### config.mk
export PLATFORM = asap7
export DESIGN_NAME = cyl_to_rect_cordic_flat
export DESIGN_NICKNAME = d
export VERILOG_FILES = /design/src/rtl/cyl_to_rect_cordic_if.sv /design/src/rtl/cyl_to_rect_cordic.sv /design/src/flat_wrapper.sv
export SDC_FILE = /design/constraint.sdc
export NUM_CORES = 1
export LEC_CHECK = 0
export BUFFER_PORTS_ARGS = -buffer_cell BUFx2_ASAP7_75t_R
export CAP_MARGIN = 20
export CORE_ASPECT_RATIO = 1.5
export CORE_MARGIN = 0.5
export CORE_UTILIZATION = 53
export CORNER = BC
export DETAILED_ROUTE_END_ITERATION = 8
export PLACE_DENSITY = 0.82
export SKIP_LAST_GASP = 1
export SLEW_MARGIN = 20
export SYNTH_ARGS = -nofsm -noshare
export SYNTH_HDL_FRONTEND = slang
export SYNTH_SLANG_ARGS = --single-unit
### constraint.sdc
# times in ps, capacitances in fF
create_clock -name clk -period 1285 [get_ports clk]
set_clock_uncertainty 15 [all_clocks]
set_input_delay 257 -clock clk [delete_from_list [all_inputs] [get_ports clk]]
set_output_delay 257 -clock clk [all_outputs]
set_load 2 [all_outputs]
### src/rtl/cyl_to_rect_cordic_if.sv
// Handshake and data bundle for the polar-to-rectangular CORDIC.
// master drives the request, slave returns the converted point.
interface cyl_to_rect_cordic_if;
    logic              start;
    logic [7:0]        r;
    logic [7:0]        theta;
    logic              busy;
    logic              done;
    logic signed [8:0] x_out;
    logic signed [8:0] y_out;

    modport master (
        output start,
        output r,
        output theta,
        input  busy,
        input  done,
        input  x_out,
        input  y_out
    );

    modport slave (
        input  start,
        input  r,
        input  theta,
        output busy,
        output done,
        output x_out,
        output y_out
    );
endinterface

### src/rtl/cyl_to_rect_cordic.sv
// Iterative rotation-mode CORDIC: (r, theta) -> (r*cos, r*sin).
// One micro-rotation per cycle, gain compensated in a final scale step.
module cyl_to_rect_cordic (
    input  logic                 clk,
    input  logic                 rst,
    cyl_to_rect_cordic_if.slave  bus
);

    localparam logic [1:0] S_IDLE  = 2'd0;
    localparam logic [1:0] S_ROT   = 2'd1;
    localparam logic [1:0] S_SCALE = 2'd2;

    localparam logic [3:0] LAST_ITER = 4'd11;

    logic [1:0]         state;
    logic [3:0]         iter;
    logic signed [15:0] x;
    logic signed [15:0] y;
    logic signed [15:0] z;
    logic               busy_q;
    logic               done_q;
    logic signed [8:0]  x_out_q;
    logic signed [8:0]  y_out_q;

    logic signed [15:0] a_val;
    logic signed [15:0] x_sh;
    logic signed [15:0] y_sh;
    logic signed [15:0] x_nxt;
    logic signed [15:0] y_nxt;
    logic signed [15:0] z_nxt;

    logic               flip;
    logic [7:0]         th_adj;
    logic signed [15:0] r16;
    logic signed [15:0] x_ld;
    logic signed [15:0] z_ld;

    // Arctangent table, 65536 units per turn
    always_comb begin
        a_val = 16'sd0;
        case (iter)
            4'd0:    a_val = 16'sd8192;
            4'd1:    a_val = 16'sd4836;
            4'd2:    a_val = 16'sd2555;
            4'd3:    a_val = 16'sd1297;
            4'd4:    a_val = 16'sd651;
            4'd5:    a_val = 16'sd326;
            4'd6:    a_val = 16'sd163;
            4'd7:    a_val = 16'sd81;
            4'd8:    a_val = 16'sd41;
            4'd9:    a_val = 16'sd20;
            4'd10:   a_val = 16'sd10;
            4'd11:   a_val = 16'sd5;
            default: a_val = 16'sd0;
        endcase
    end

    always_comb begin
        x_sh  = x >>> iter;
        y_sh  = y >>> iter;
        x_nxt = x;
        y_nxt = y;
        z_nxt = z;
        if (!z[15]) begin
            x_nxt = x - y_sh;
            y_nxt = y + x_sh;
            z_nxt = z - a_val;
        end else begin
            x_nxt = x + y_sh;
            y_nxt = y - x_sh;
            z_nxt = z + a_val;
        end
    end

    // Quadrants 1 and 2 are folded by 180 deg so z stays within +-90 deg
    always_comb begin
        flip   = (bus.theta[7:6] == 2'b01) || (bus.theta[7:6] == 2'b10);
        th_adj = bus.theta - 8'd128;
        r16    = {4'd0, bus.r, 4'd0};
        x_ld   = flip ? -r16 : r16;
        z_ld   = flip ? {th_adj, 8'h00} : {bus.theta, 8'h00};
    end

    // 311/8192 undoes both the 4 fraction bits and the ~1.647 CORDIC gain
    function automatic logic signed [8:0] scale_out(
        input logic signed [15:0] v
    );
        logic signed [31:0] ve;
        logic signed [31:0] p;
        ve = v;
        p  = (ve * 32'sd311 + 32'sd4096) >>> 13;
        if (p > 32'sd255)
            scale_out = 9'sd255;
        else if (p < -32'sd255)
            scale_out = -9'sd255;
        else
            scale_out = p[8:0];
    endfunction

    always_ff @(posedge clk or posedge rst) begin
        if (rst) begin
            state   <= S_IDLE;
            iter    <= 4'd0;
            x       <= 16'sd0;
            y       <= 16'sd0;
            z       <= 16'sd0;
            busy_q  <= 1'b0;
            done_q  <= 1'b0;
            x_out_q <= 9'sd0;
            y_out_q <= 9'sd0;
        end else begin
            done_q <= 1'b0;
            case (state)
                S_IDLE: begin
                    if (bus.start) begin
                        x      <= x_ld;
                        y      <= 16'sd0;
                        z      <= z_ld;
                        iter   <= 4'd0;
                        busy_q <= 1'b1;
                        state  <= S_ROT;
                    end
                end
                S_ROT: begin
                    x <= x_nxt;
                    y <= y_nxt;
                    z <= z_nxt;
                    if (iter == LAST_ITER)
                        state <= S_SCALE;
                    if (iter != 4'd15)
                        iter <= iter + 4'd1;
                end
                S_SCALE: begin
                    x_out_q <= scale_out(x);
                    y_out_q <= scale_out(y);
                    done_q  <= 1'b1;
                    busy_q  <= 1'b0;
                    state   <= S_IDLE;
                end
                default: begin
                    state  <= S_IDLE;
                    busy_q <= 1'b0;
                end
            endcase
        end
    end

    assign bus.busy  = busy_q;
    assign bus.done  = done_q;
    assign bus.x_out = x_out_q;
    assign bus.y_out = y_out_q;

endmodule

### src/flat_wrapper.sv
// flat-port wrapper written by rule: the top's interface ports become plain ports
module cyl_to_rect_cordic_flat 
  (clk, rst, bus_start, bus_r, bus_theta, bus_busy, bus_done, bus_x_out, bus_y_out);
  cyl_to_rect_cordic_if bus_i ();
  input  logic clk;
  input  logic rst;
  input wire logic [$bits(bus_i.start)-1:0] bus_start;
  input wire logic [$bits(bus_i.r)-1:0] bus_r;
  input wire logic [$bits(bus_i.theta)-1:0] bus_theta;
  output wire logic [$bits(bus_i.busy)-1:0] bus_busy;
  output wire logic [$bits(bus_i.done)-1:0] bus_done;
  output wire logic [$bits(bus_i.x_out)-1:0] bus_x_out;
  output wire logic [$bits(bus_i.y_out)-1:0] bus_y_out;
  assign bus_i.start = bus_start;
  assign bus_i.r = bus_r;
  assign bus_i.theta = bus_theta;
  assign bus_busy = bus_i.busy;
  assign bus_done = bus_i.done;
  assign bus_x_out = bus_i.x_out;
  assign bus_y_out = bus_i.y_out;
  cyl_to_rect_cordic u_core (.clk(clk), .rst(rst), .bus(bus_i));
endmodule
## Word level (Yosys, flattened, before mapping)

Memory sizes are Yosys's and may differ from the RTL's.
Cells that the tools add are included.

- Word-level logic and storage cells: 70
- Input port bits: 19
- Memory bits (read-only): 224
- Memories: 1
- Flip-flop bits (word level): 74

Memories:

| memory | depth | width | read ports | clocked after memory_dff | wr ports | line | RTL |
|---|---|---|---|---|---|---|---|
| (no name shown) | 16 | 14 | 1 | 0 | 0 | cyl_to_rect_cordic.sv:41 | `case (iter)` |

- Reductions and logical operators: 7
- Muxes and demuxes: 24
- Add/subtract/negate cells: 11
- Bitwise gates (word level): 1
- Magnitude comparators: 4
- $mul: 2
- Shift-type cells: 2
- Equality and inequality tests: 9

Operators by type and width:

| kind | count |
|---|---|
| $mux 16 | 8 |
| $pmux 16 s2 | 3 |
| $add 26x14->27 const B | 2 |
| $mul 16x10->26 const B | 2 |
| $add 16x16->16 | 3 |
| $sub 16x16->16 | 3 |
| $gt 19x9->1 const B | 2 |
| $lt 19x9->1 const B | 2 |
| $mux 9 | 4 |
| $sshr 16x4->16 | 2 |
| $neg 12->16 | 1 |
| $mux 4 | 2 |
| $pmux 4 s2 | 1 |
| $sub 8x8->8 const B | 1 |
| $reduce_and 2->1 | 3 |
| $add 4x1->4 const B | 1 |
| $eq 2x1->1 const B | 2 |
| $eq 2x2->1 const B | 2 |
| $eq 4x4->1 const B | 1 |
| $mux 2 | 2 |
| $ne 2x1->1 const B | 2 |
| $ne 4x4->1 const B | 1 |
| $pmux 2 s2 | 1 |
| $reduce_and 3->1 | 1 |
| 7 further kinds | 8 |

## Longest topological paths before layout

Gate-level depths: netlist of the first run.

- Depth in word-level cells: 5
- Mapped depth: 29
- Mapped depth without buffers: 25

## Worst setup path before layout of the first run

No wires, ideal clock.

- Path kind: reg-to-reg
- Start: register u_core.x[4]
- End: register u_core.x_out_q[1], in the netlist u_core.bus.x_out[1]
- Slack: 619.7 ps
- Cell stages (with the launch flop): 25
- Period minus slack after synthesis: 665.3 ps
- Arrival: 635.7 ps
- Library setup time: 14.7 ps
- Path through: DFFASRHQNx1 BUFx2 BUFx2 OR2x2 FAx1 INVx1 FAx1 FAx1 INVx1 FAx1 XNOR2x2 OR3x1 OR3x1 OA21x2 OAI21x1 AO221x1 AO31x2 AND4x1 OAI22x1 OAI22x1 XNOR2x2 OR4x1 AND2x2 NOR2x1 OA22x2

- Cells in the longest elaborated chain, start to end: 5
- Elaborated cells between the ends (all ways): 6
- Classes of those cells: 1 x add/sub; 1 x mul; 2 x order compare; 2 x mux

RTL lines:

| item | line | RTL |
|---|---|---|
| start, declared | cyl_to_rect_cordic.sv:17 | `logic signed [15:0] x;` |
| start signal, assigned | cyl_to_rect_cordic.sv:116 | `x <= x_ld;` |
| start signal, assigned | cyl_to_rect_cordic.sv:125 | `x <= x_nxt;` |
| $mul 16x10->26 (*) | cyl_to_rect_cordic.sv:91 | `p = (ve * 32'sd311 + 32'sd4096) >>> 13;` |
| $add 26x14->27 (*) | cyl_to_rect_cordic.sv:91 |  |
| $lt 19x9->1 | cyl_to_rect_cordic.sv:94 | `else if (p < -32'sd255)` |
| $mux 9 | cyl_to_rect_cordic.sv:94 |  |
| $mux 9 (*) | cyl_to_rect_cordic.sv:92 | `if (p > 32'sd255)` |
| end signal, assigned | cyl_to_rect_cordic.sv:134 | `x_out_q <= scale_out(x);` |
| end, declared | cyl_to_rect_cordic.sv:22 | `logic signed [8:0] x_out_q;` |

Mark *: on every way between the ends. The rest lies on a longest branch, timed or not.
A chain may end at the register's enable or synchronous reset.

## Worst setup path after layout of the first run

- Start: register u_core.iter[2]
- End: register u_core.x[13]

- Cells in the longest elaborated chain, start to end: 4
- Elaborated cells between the ends (all ways): 5
- Classes of those cells: 2 x add/sub; 1 x shift; 2 x mux

RTL lines:

| item | line | RTL |
|---|---|---|
| start, declared | cyl_to_rect_cordic.sv:16 | `logic [3:0] iter;` |
| start signal, assigned | cyl_to_rect_cordic.sv:131 | `iter <= iter + 4'd1;` |
| $sshr 16x4->16 (*) | cyl_to_rect_cordic.sv:60 | `y_sh = y >>> iter;` |
| $sub 16x16->16 or $add 16x16->16 (tied branches) | cyl_to_rect_cordic.sv:65, cyl_to_rect_cordic.sv:69 |  |
| $mux 16 (*) | cyl_to_rect_cordic.sv:64 | `if (!z[15]) begin` |
| $pmux 16 s2 (*) | cyl_to_rect_cordic.sv:113 | `case (state)` |

Marked as above.

==> results of run 1 <==
[worst max path at each step]
stage / from / endpoint / slack [ps] / depth (start not counted)
6_report: u_core.iter[2]$_DFFE_PP0P_ / u_core.x[13]$_DFFE_PP0P_ / 474 / 21
5_1_grt: u_core.iter[2]$_DFFE_PP0P_ / u_core.x[11]$_DFFE_PP0P_ / 455 / 23
4_1_cts: u_core.iter[2]$_DFFE_PP0P_ / u_core.x[11]$_DFFE_PP0P_ / 481 / 23
3_5_place_dp: u_core.iter[2]$_DFFE_PP0P_ / u_core.x[11]$_DFFE_PP0P_ / 485 / 23
3_3_place_gp: u_core.iter[2]$_DFFE_PP0P_ / u_core.x[11]$_DFFE_PP0P_ / 496 / 23
2_1_floorplan: u_core.x[4]$_DFFE_PP0P_ / u_core.bus.x_out[1]$_DFFE_PP0P_ / 620 / 24
[cells in the mapped netlist (15+ instances only)]
| cell | instances | area [um^2] |
|---|---|---|
| AND2x2 | 85 | 7.44 |
| AND3x1 | 51 | 4.46 |
| AO21x1 | 125 | 10.9 |
| AO221x1 | 29 | 4.23 |
| AO32x1 | 15 | 1.75 |
| AOI21x1 | 30 | 3.50 |
| AOI22x1 | 16 | 2.33 |
| BUFx2 | 110 | 8.02 |
| DFFASRHQNx1 | 74 | 28.1 |
| FAx1 | 128 | 26.1 |
| INVx1 | 200 | 8.75 |
| MAJx2 | 40 | 5.25 |
| NAND2x1 | 102 | 8.92 |
| NOR2x1 | 76 | 6.65 |
| OA211x2 | 58 | 6.77 |
| OA21x2 | 73 | 7.45 |
| OA22x2 | 16 | 2.33 |
| OA31x2 | 15 | 3.28 |
| OAI21x1 | 35 | 4.08 |
| OAI22x1 | 18 | 2.62 |
| OR2x2 | 59 | 5.16 |
| OR3x1 | 48 | 4.20 |
| OR4x1 | 15 | 1.53 |
| XNOR2x2 | 147 | 23.6 |
| XOR2x2 | 67 | 10.7 |
[logic make-up (layout without fill, tap and decap cells)]
group | Yosys count | after routing | synth area share (%)
buffers and inverters | 324 | 260 | 8.63
AND/OR/NAND/NOR | 457 | 457 | 19.3
flip-flops | 74 | 74 | 13.3
AO/OA/AOI/OAI | 478 | 478 | 27.5
other | 1 | 74 | 0.0207
XOR/XNOR | 216 | 216 | 16.4
adder cells (fa/ha/maj) | 168 | 168 | 14.8
[critical path, cell delays in order, from the launching register on]
cell and delay (ps):
DFFASRHQNx1 136, INVx1 102, OA211x2 66, OA21x2 18, OR3x1 29, AO221x1 48
AND2x2 26, XNOR2x2 23, FAx1 33, FAx1 51, OR2x2 28, AO211x2 21
OA211x2 21, NAND3x1 9, MAJx2 24, MAJx2 25, OA21x2 19, OA211x2 29
OR2x2 19, XNOR2x1 17, AO21x1 19, AOI22x1 12
[final cells by class]
cell class	count	area, um^2
Tap cell	180	5.25
Multi-Input combinational cell	1319	165
Tie cell	74	3.24
Fill cell	2006	179
Clock buffer	12	2.11
Clock inverter	4	0.394
Timing Repair Buffer	44	3.30
Inverter	200	8.76
Sequential cell	74	28.1
[flip-flops by register name, indices dropped and copies added, names as in the netlist]
signal	count
u_core.bus.done	1
u_core.bus.x_out	9
u_core.z	16
u_core.iter	4
u_core.state	2
u_core.bus.busy	1
u_core.x	16
u_core.y	16
u_core.bus.y_out	9
[routing by layer]
metal  part of all wire, %  wire length, um  global-route usage, %
M5                     3.8              167                   4.06
M7                       0                0                      0
M4                     8.5              373                   1.70
M3                      59             2580                   29.3
M6                   0.045                2                      0
M2                      29             1290                   23.6
[per-stage QoR]
stage          total power [mW]  hold slack [ps]
6_report                  0.148             23.4
5_1_grt                   0.152             25.4
3_5_place_dp             0.0667             23.6
3_3_place_gp             0.0666             23.4
4_1_cts                   0.149             23.9
2_1_floorplan            0.0642             22.3
[power groups by stage]
stage | logic (mW) | registers (mW) | clock network, mW
finish | 0.0101 | 0.0552 | 0.0829
detailed placement | 0.0100 | 0.0566 | 0
global route | 0.0107 | 0.0552 | 0.0861
CTS | 0.0100 | 0.0553 | 0.0836
global placement | 0.00996 | 0.0566 | 0
floorplan | 0.00740 | 0.0568 | 0
==> results by group, run 1 <==
Status
  • Status: complete, no violations

Clocking
  • Post-CTS Setup Inserts: 0
  • Total CTS buffers: 9
  • CTS clk-pin slew, worst paths: 14 ps
  • CTS tree: done
  • Max Buffers Root-to-Sink: 2
  • Hold-fix buffers at CTS: 0
  • Post-CTS sizing: 0
  • H-Tree Depth: 3
  • Clk root buf: BUFx8
  • Clock sinks: 74
  • Worst-Skew Late Latency: 45 ps

Placement
  • Placed cell count: 1,891
  • Post-place setup slack: 485 ps
  • Final RePlAce weighted congestion: 0.607
  • Area post-placement: 214 um^2
  • Post-DP HPWL: 3400 um
  • PortBufs: 38

STA
  • Slew HR: 28.1%
  • Hold Vio Cnt, Final: 0
  • Fin worst setup slack: 474 ps
  • Setup_tns: 0 ps
  • Slew @ Worst Pin: 230 ps
  • RSZ-0062 raised after global routing: no
  • Max Freq: 1230 MHz
  • Final period util: 63.1%
  • Final Critical Period: 811 ps
  • Setup-failing EPs final: 0
  • Pins Over Slew Limit: 0

Synthesis
  • Synth async-reset ratio: 100%
  • Mapped Area: 212 um^2
  • Register area share after synthesis: 13.3%
  • Netlist cell types: 46
  • Synthesized instance count: 1,718
  • Yosys warning count: 1
  • Predominant post-synthesis flop cell: DFFASRHQNx1
  • Mean Syn Cell Area: 0.123 um^2
  • FF+latch count, synth: 74

Floorplan
  • Starting density of the core: 53.6%
  • Io pins: 39
  • Row count: 90
  • Die H: 25.5 um
  • Die ar.: 441 um^2
  • Die width: 17.3 um
  • Core area: 395 um^2

Power and ir drop
  • Int Pwr: 0.104 mW
  • Sw Share: 29.8%
  • LEAKAGE: 164 nW
  • Pwr/cell area: 685 nW/um^2
  • Comb pwr share: 6.8%
  • Clock share of power: 55.9%
  • Sw Pwr: 0.0441 mW
  • Worst VDD drop: 0.000492 V
  • Sequential Power Share: 37.2%

Routing
  • DRT iter0 DRCs: 397
  • Final wirelength: 4410 um
  • Post-route DRC: 0
  • Remaining antenna violation count after routing: 0
  • Initial DRT Pass Iterations: 4
  • Via count: 15,400
  • DR vias/cell: 8.08
  • Wirelength per Cell: 2.31 um

Worst setup path
  • CP Capture Type: register
  • Reg2reg start: u_core.iter[2]$_DFFE_PP0P_
  • Critical path arrival: 824 ps
  • CP required: 1298 ps
  • Path type of the worst setup path: register to register
  • Critical path peak fanout: 40
  • CP startpoint kind: register
  • R2R setup slack: 474 ps
  • Reg2reg end: u_core.x[13]$_DFFE_PP0P_
  • Cells on worst reg2reg path: 21

Worst hold path
  • Hold WC Path Type: register to register
  • Hold Startpoint: u_core.bus.y_out[5]$_DFFE_PP0P_
  • Worst hold endpoint: u_core.bus.y_out[5]$_DFFE_PP0P_
  • Hold depth: 1

GRT
  • First-pass GRT wire length: 7090 um
  • GRT overflow: 0
  • GRT Total Usage: 12.2%
  • Largest net degree at the start of global routing: 66
  • Vias in the first global route: 14,500

Final layout
  • Fin util: 54.8%
  • ANT cells: 0
  • Area Overhead vs Synth: 2.25%
  • Non-filler cells in the finished layout: 1,907
  • Leading cell type in the layout, fill and taps excluded: INVx1
  • Nets: 1,869
  • Commonest cells after routing, fill and taps aside: INVx1, XNOR2x2, FAx1, AO21x1, NAND2x1
  • Share of cells above drive strength 1: 37.9%
  • Final instance area: 216 um^2

Flow run
  • Max Cap Viol: 0
Note: power is estimated with default switching activity, not from simulation.
==> run 2, diff against run 1 <==
- PLACE_DENSITY: 0.82 -> 0.84
- clock period: 1285 -> 660 ps (I/O delays scaled with it)
==> run 2 against run 1 <==
Compared with the run above:
- global-route usage rose by 0.067 points
- cell count up 3.9%
- fmax grew 25%
- clock-buffer cell count is 2 lower
- combinational power up 96%
- register-to-register slack got worse by 460 ps
- wire length rose by 1.1%
- flip-flop and latch count unchanged
- final area grew 3.0%
- worst hold slack better by 0.22 ps
- sequential power grew 94%
==> results by group, run 2 (synthesis gave the netlist of run 1 again) <==
STA
  • Slew @ Worst Pin: 209 ps
  • Final Critical Period: 648 ps
  • Final period util: 98.2%
  • Setup-failing EPs final: 0
  • Slew HR: 34.6%
  • Fin worst setup slack: 12.1 ps
  • Max Freq: 1540 MHz
  • Hold Vio Cnt, Final: 0
  • Pins Over Slew Limit: 0

Routing
  • M3 routed WL: 2660 um
  • Final wirelength: 4460 um
  • Post-route DRC: 0
  • Remaining antenna violation count after routing: 0
  • Via count: 15,700
  • Initial DRT Pass Iterations: 4
  • M2 wire length: 1260 um
  • M4 wire len: 393 um
  • DR vias/cell: 7.90
  • DRT iter0 DRCs: 553
  • Wirelength per Cell: 2.25 um

Final layout
  • ANT cells: 0
  • Nets: 1,944
  • Biggest regs: u_core.x: 16 flops, u_core.y: 16 flops, u_core.z: 16 flops
  • Leading cell type in the layout, fill and taps excluded: INVx1
  • Commonest cells after routing, fill and taps aside: INVx1, XNOR2x2, FAx1, AO21x1, NAND2x1
  • Non-filler cells in the finished layout: 1,982
  • Share of cells above drive strength 1: 40.5%
  • Area Overhead vs Synth: 5.35%
  • Final instance area: 223 um^2

Power and ir drop
  • LEAKAGE: 174 nW
  • Worst VDD drop: 0.00112 V
  • Pwr/cell area: 1210 nW/um^2

Worst setup path
  • CP startpoint kind: register
  • CP required: 684 ps
  • Critical path peak fanout: 33
  • Critical path arrival: 672 ps
  • CP Capture Type: register
  • Path type of the worst setup path: register to register

Flow run
  • Max Cap Viol: 0

Clocking
  • Clock sinks: 74
  • CTS tree: done
  • Worst-Skew Late Latency: 44 ps
  • Total CTS buffers: 9
  • Post-CTS sizing: 0
  • CTS clk-pin slew, worst paths: 14 ps
  • Post-CTS Setup Inserts: 0
  • Max Buffers Root-to-Sink: 2
  • Clk root buf: BUFx8
  • Hold-fix buffers at CTS: 0
  • H-Tree Depth: 3

Placement
  • Area post-placement: 219 um^2
  • Final RePlAce weighted congestion: 0.637
  • Post-place setup slack: 5.81 ps
  • Placed cell count: 1,946
  • Post-DP HPWL: 3570 um
  • PortBufs: 38

GRT
  • First-pass GRT wire length: 7130 um
  • GRT Total Usage: 12.3%
  • GRT overflow: 0
  • Largest net degree at the start of global routing: 56
  • Vias in the first global route: 14,700

Floorplan
  • Die H: 25.5 um
  • Die ar.: 441 um^2
  • Die width: 17.3 um
  • Io pins: 39
  • Starting density of the core: 53.6%
  • Row count: 90
  • Core area: 395 um^2

Worst hold path
  • Hold WC Path Type: register to register

Status
  • Status: complete, no violations
## run 2: cell types whose count changed in the layout (fill, tap and decap cells not counted)
cell / before / now
BUFx6f: 0 / 6
INVx5: 3 / 2
INVx3: 0 / 3
BUFx12: 2 / 0
BUFx3: 6 / 75
## run 2: cell type report
cell class | count | area [um^2]
fillers | 1904 | 172
multi-input cells | 1319 | 165
flip-flops and latches | 74 | 28.1
repair buffers | 119 | 10.2
inverters | 200 | 8.76
well taps | 180 | 5.25
tie cells | 74 | 3.24
clock buffers | 10 | 1.65
clock inverters | 6 | 0.510
## run 2: stage by stage
step                power [mW]  hold WS (ps)  TNS, ps  utilization (%)
floorplan                0.125          22.3        0                -
global placement         0.130          23.5        0             55.4
detailed placement       0.130          23.7        0             55.4
CTS                      0.270          24.0        0             56.0
global route             0.277          24.8    -5.51             56.4
finish                   0.269          23.6        0             56.4
## run 2: where the power goes
group	switching, mW	total [mW]	internal, mW
combinational	0.0129	0.0198	0.00672
clock	0.0731	0.142	0.0691
sequential	0	0.107	0.107
total	0.0860	0.269	0.183
## run 2: final timing paths
path | startpoint | to | slack, ps | depth (start not counted)
min | u_core.bus.y_out[1]$_DFFE_PP0P_ | u_core.bus.y_out[1]$_DFFE_PP0P_ | 24 | 1
max | u_core.iter[1]$_DFFE_PP0P_ | u_core.x[11]$_DFFE_PP0P_ | 12 | 25
max reg2reg | u_core.iter[1]$_DFFE_PP0P_ | u_core.x[11]$_DFFE_PP0P_ | 12 | 25
min in group asynchronous | rst | u_core.bus.y_out[5]$_DFFE_PP0P_ | 85 | 2
max in group asynchronous | rst | u_core.state[0]$_DFFE_PP0P_ | 445 | 3
min reg2reg | u_core.bus.y_out[1]$_DFFE_PP0P_ | u_core.bus.y_out[1]$_DFFE_PP0P_ | 24 | 1
## run 2: metal layers
layer | up-vias | track usage [%] | share of wire [%]
M1 | 5656 | - | -
M2 | 8839 | 24.1 | 28
M3 | 1040 | 29.7 | 60
M4 | 120 | 1.63 | 8.8
M5 | 0 | 3.46 | 3.4
M6 | 0 | 0 | 0
M7 | - | 0 | 0
## run 2: critical path: stages (launching register included)
cell	delay (ps)
DFFASRHQNx1	47
BUFx6f	24
BUFx3	31
NOR2x1	19
AO21x1	19
AO211x2	22
AO21x1	23
AND3x1	22
XNOR2x2	28
FAx1	17
INVx1	12
FAx1	17
INVx1	13
FAx1	43
FAx1	41
OR2x2	27
AO211x2	16
OA211x2	26
NAND3x1	14
MAJx2	21
MAJx2	22
OA21x2	18
AND3x1	19
XNOR2x2	27
OR3x1	20
OA211x2	27
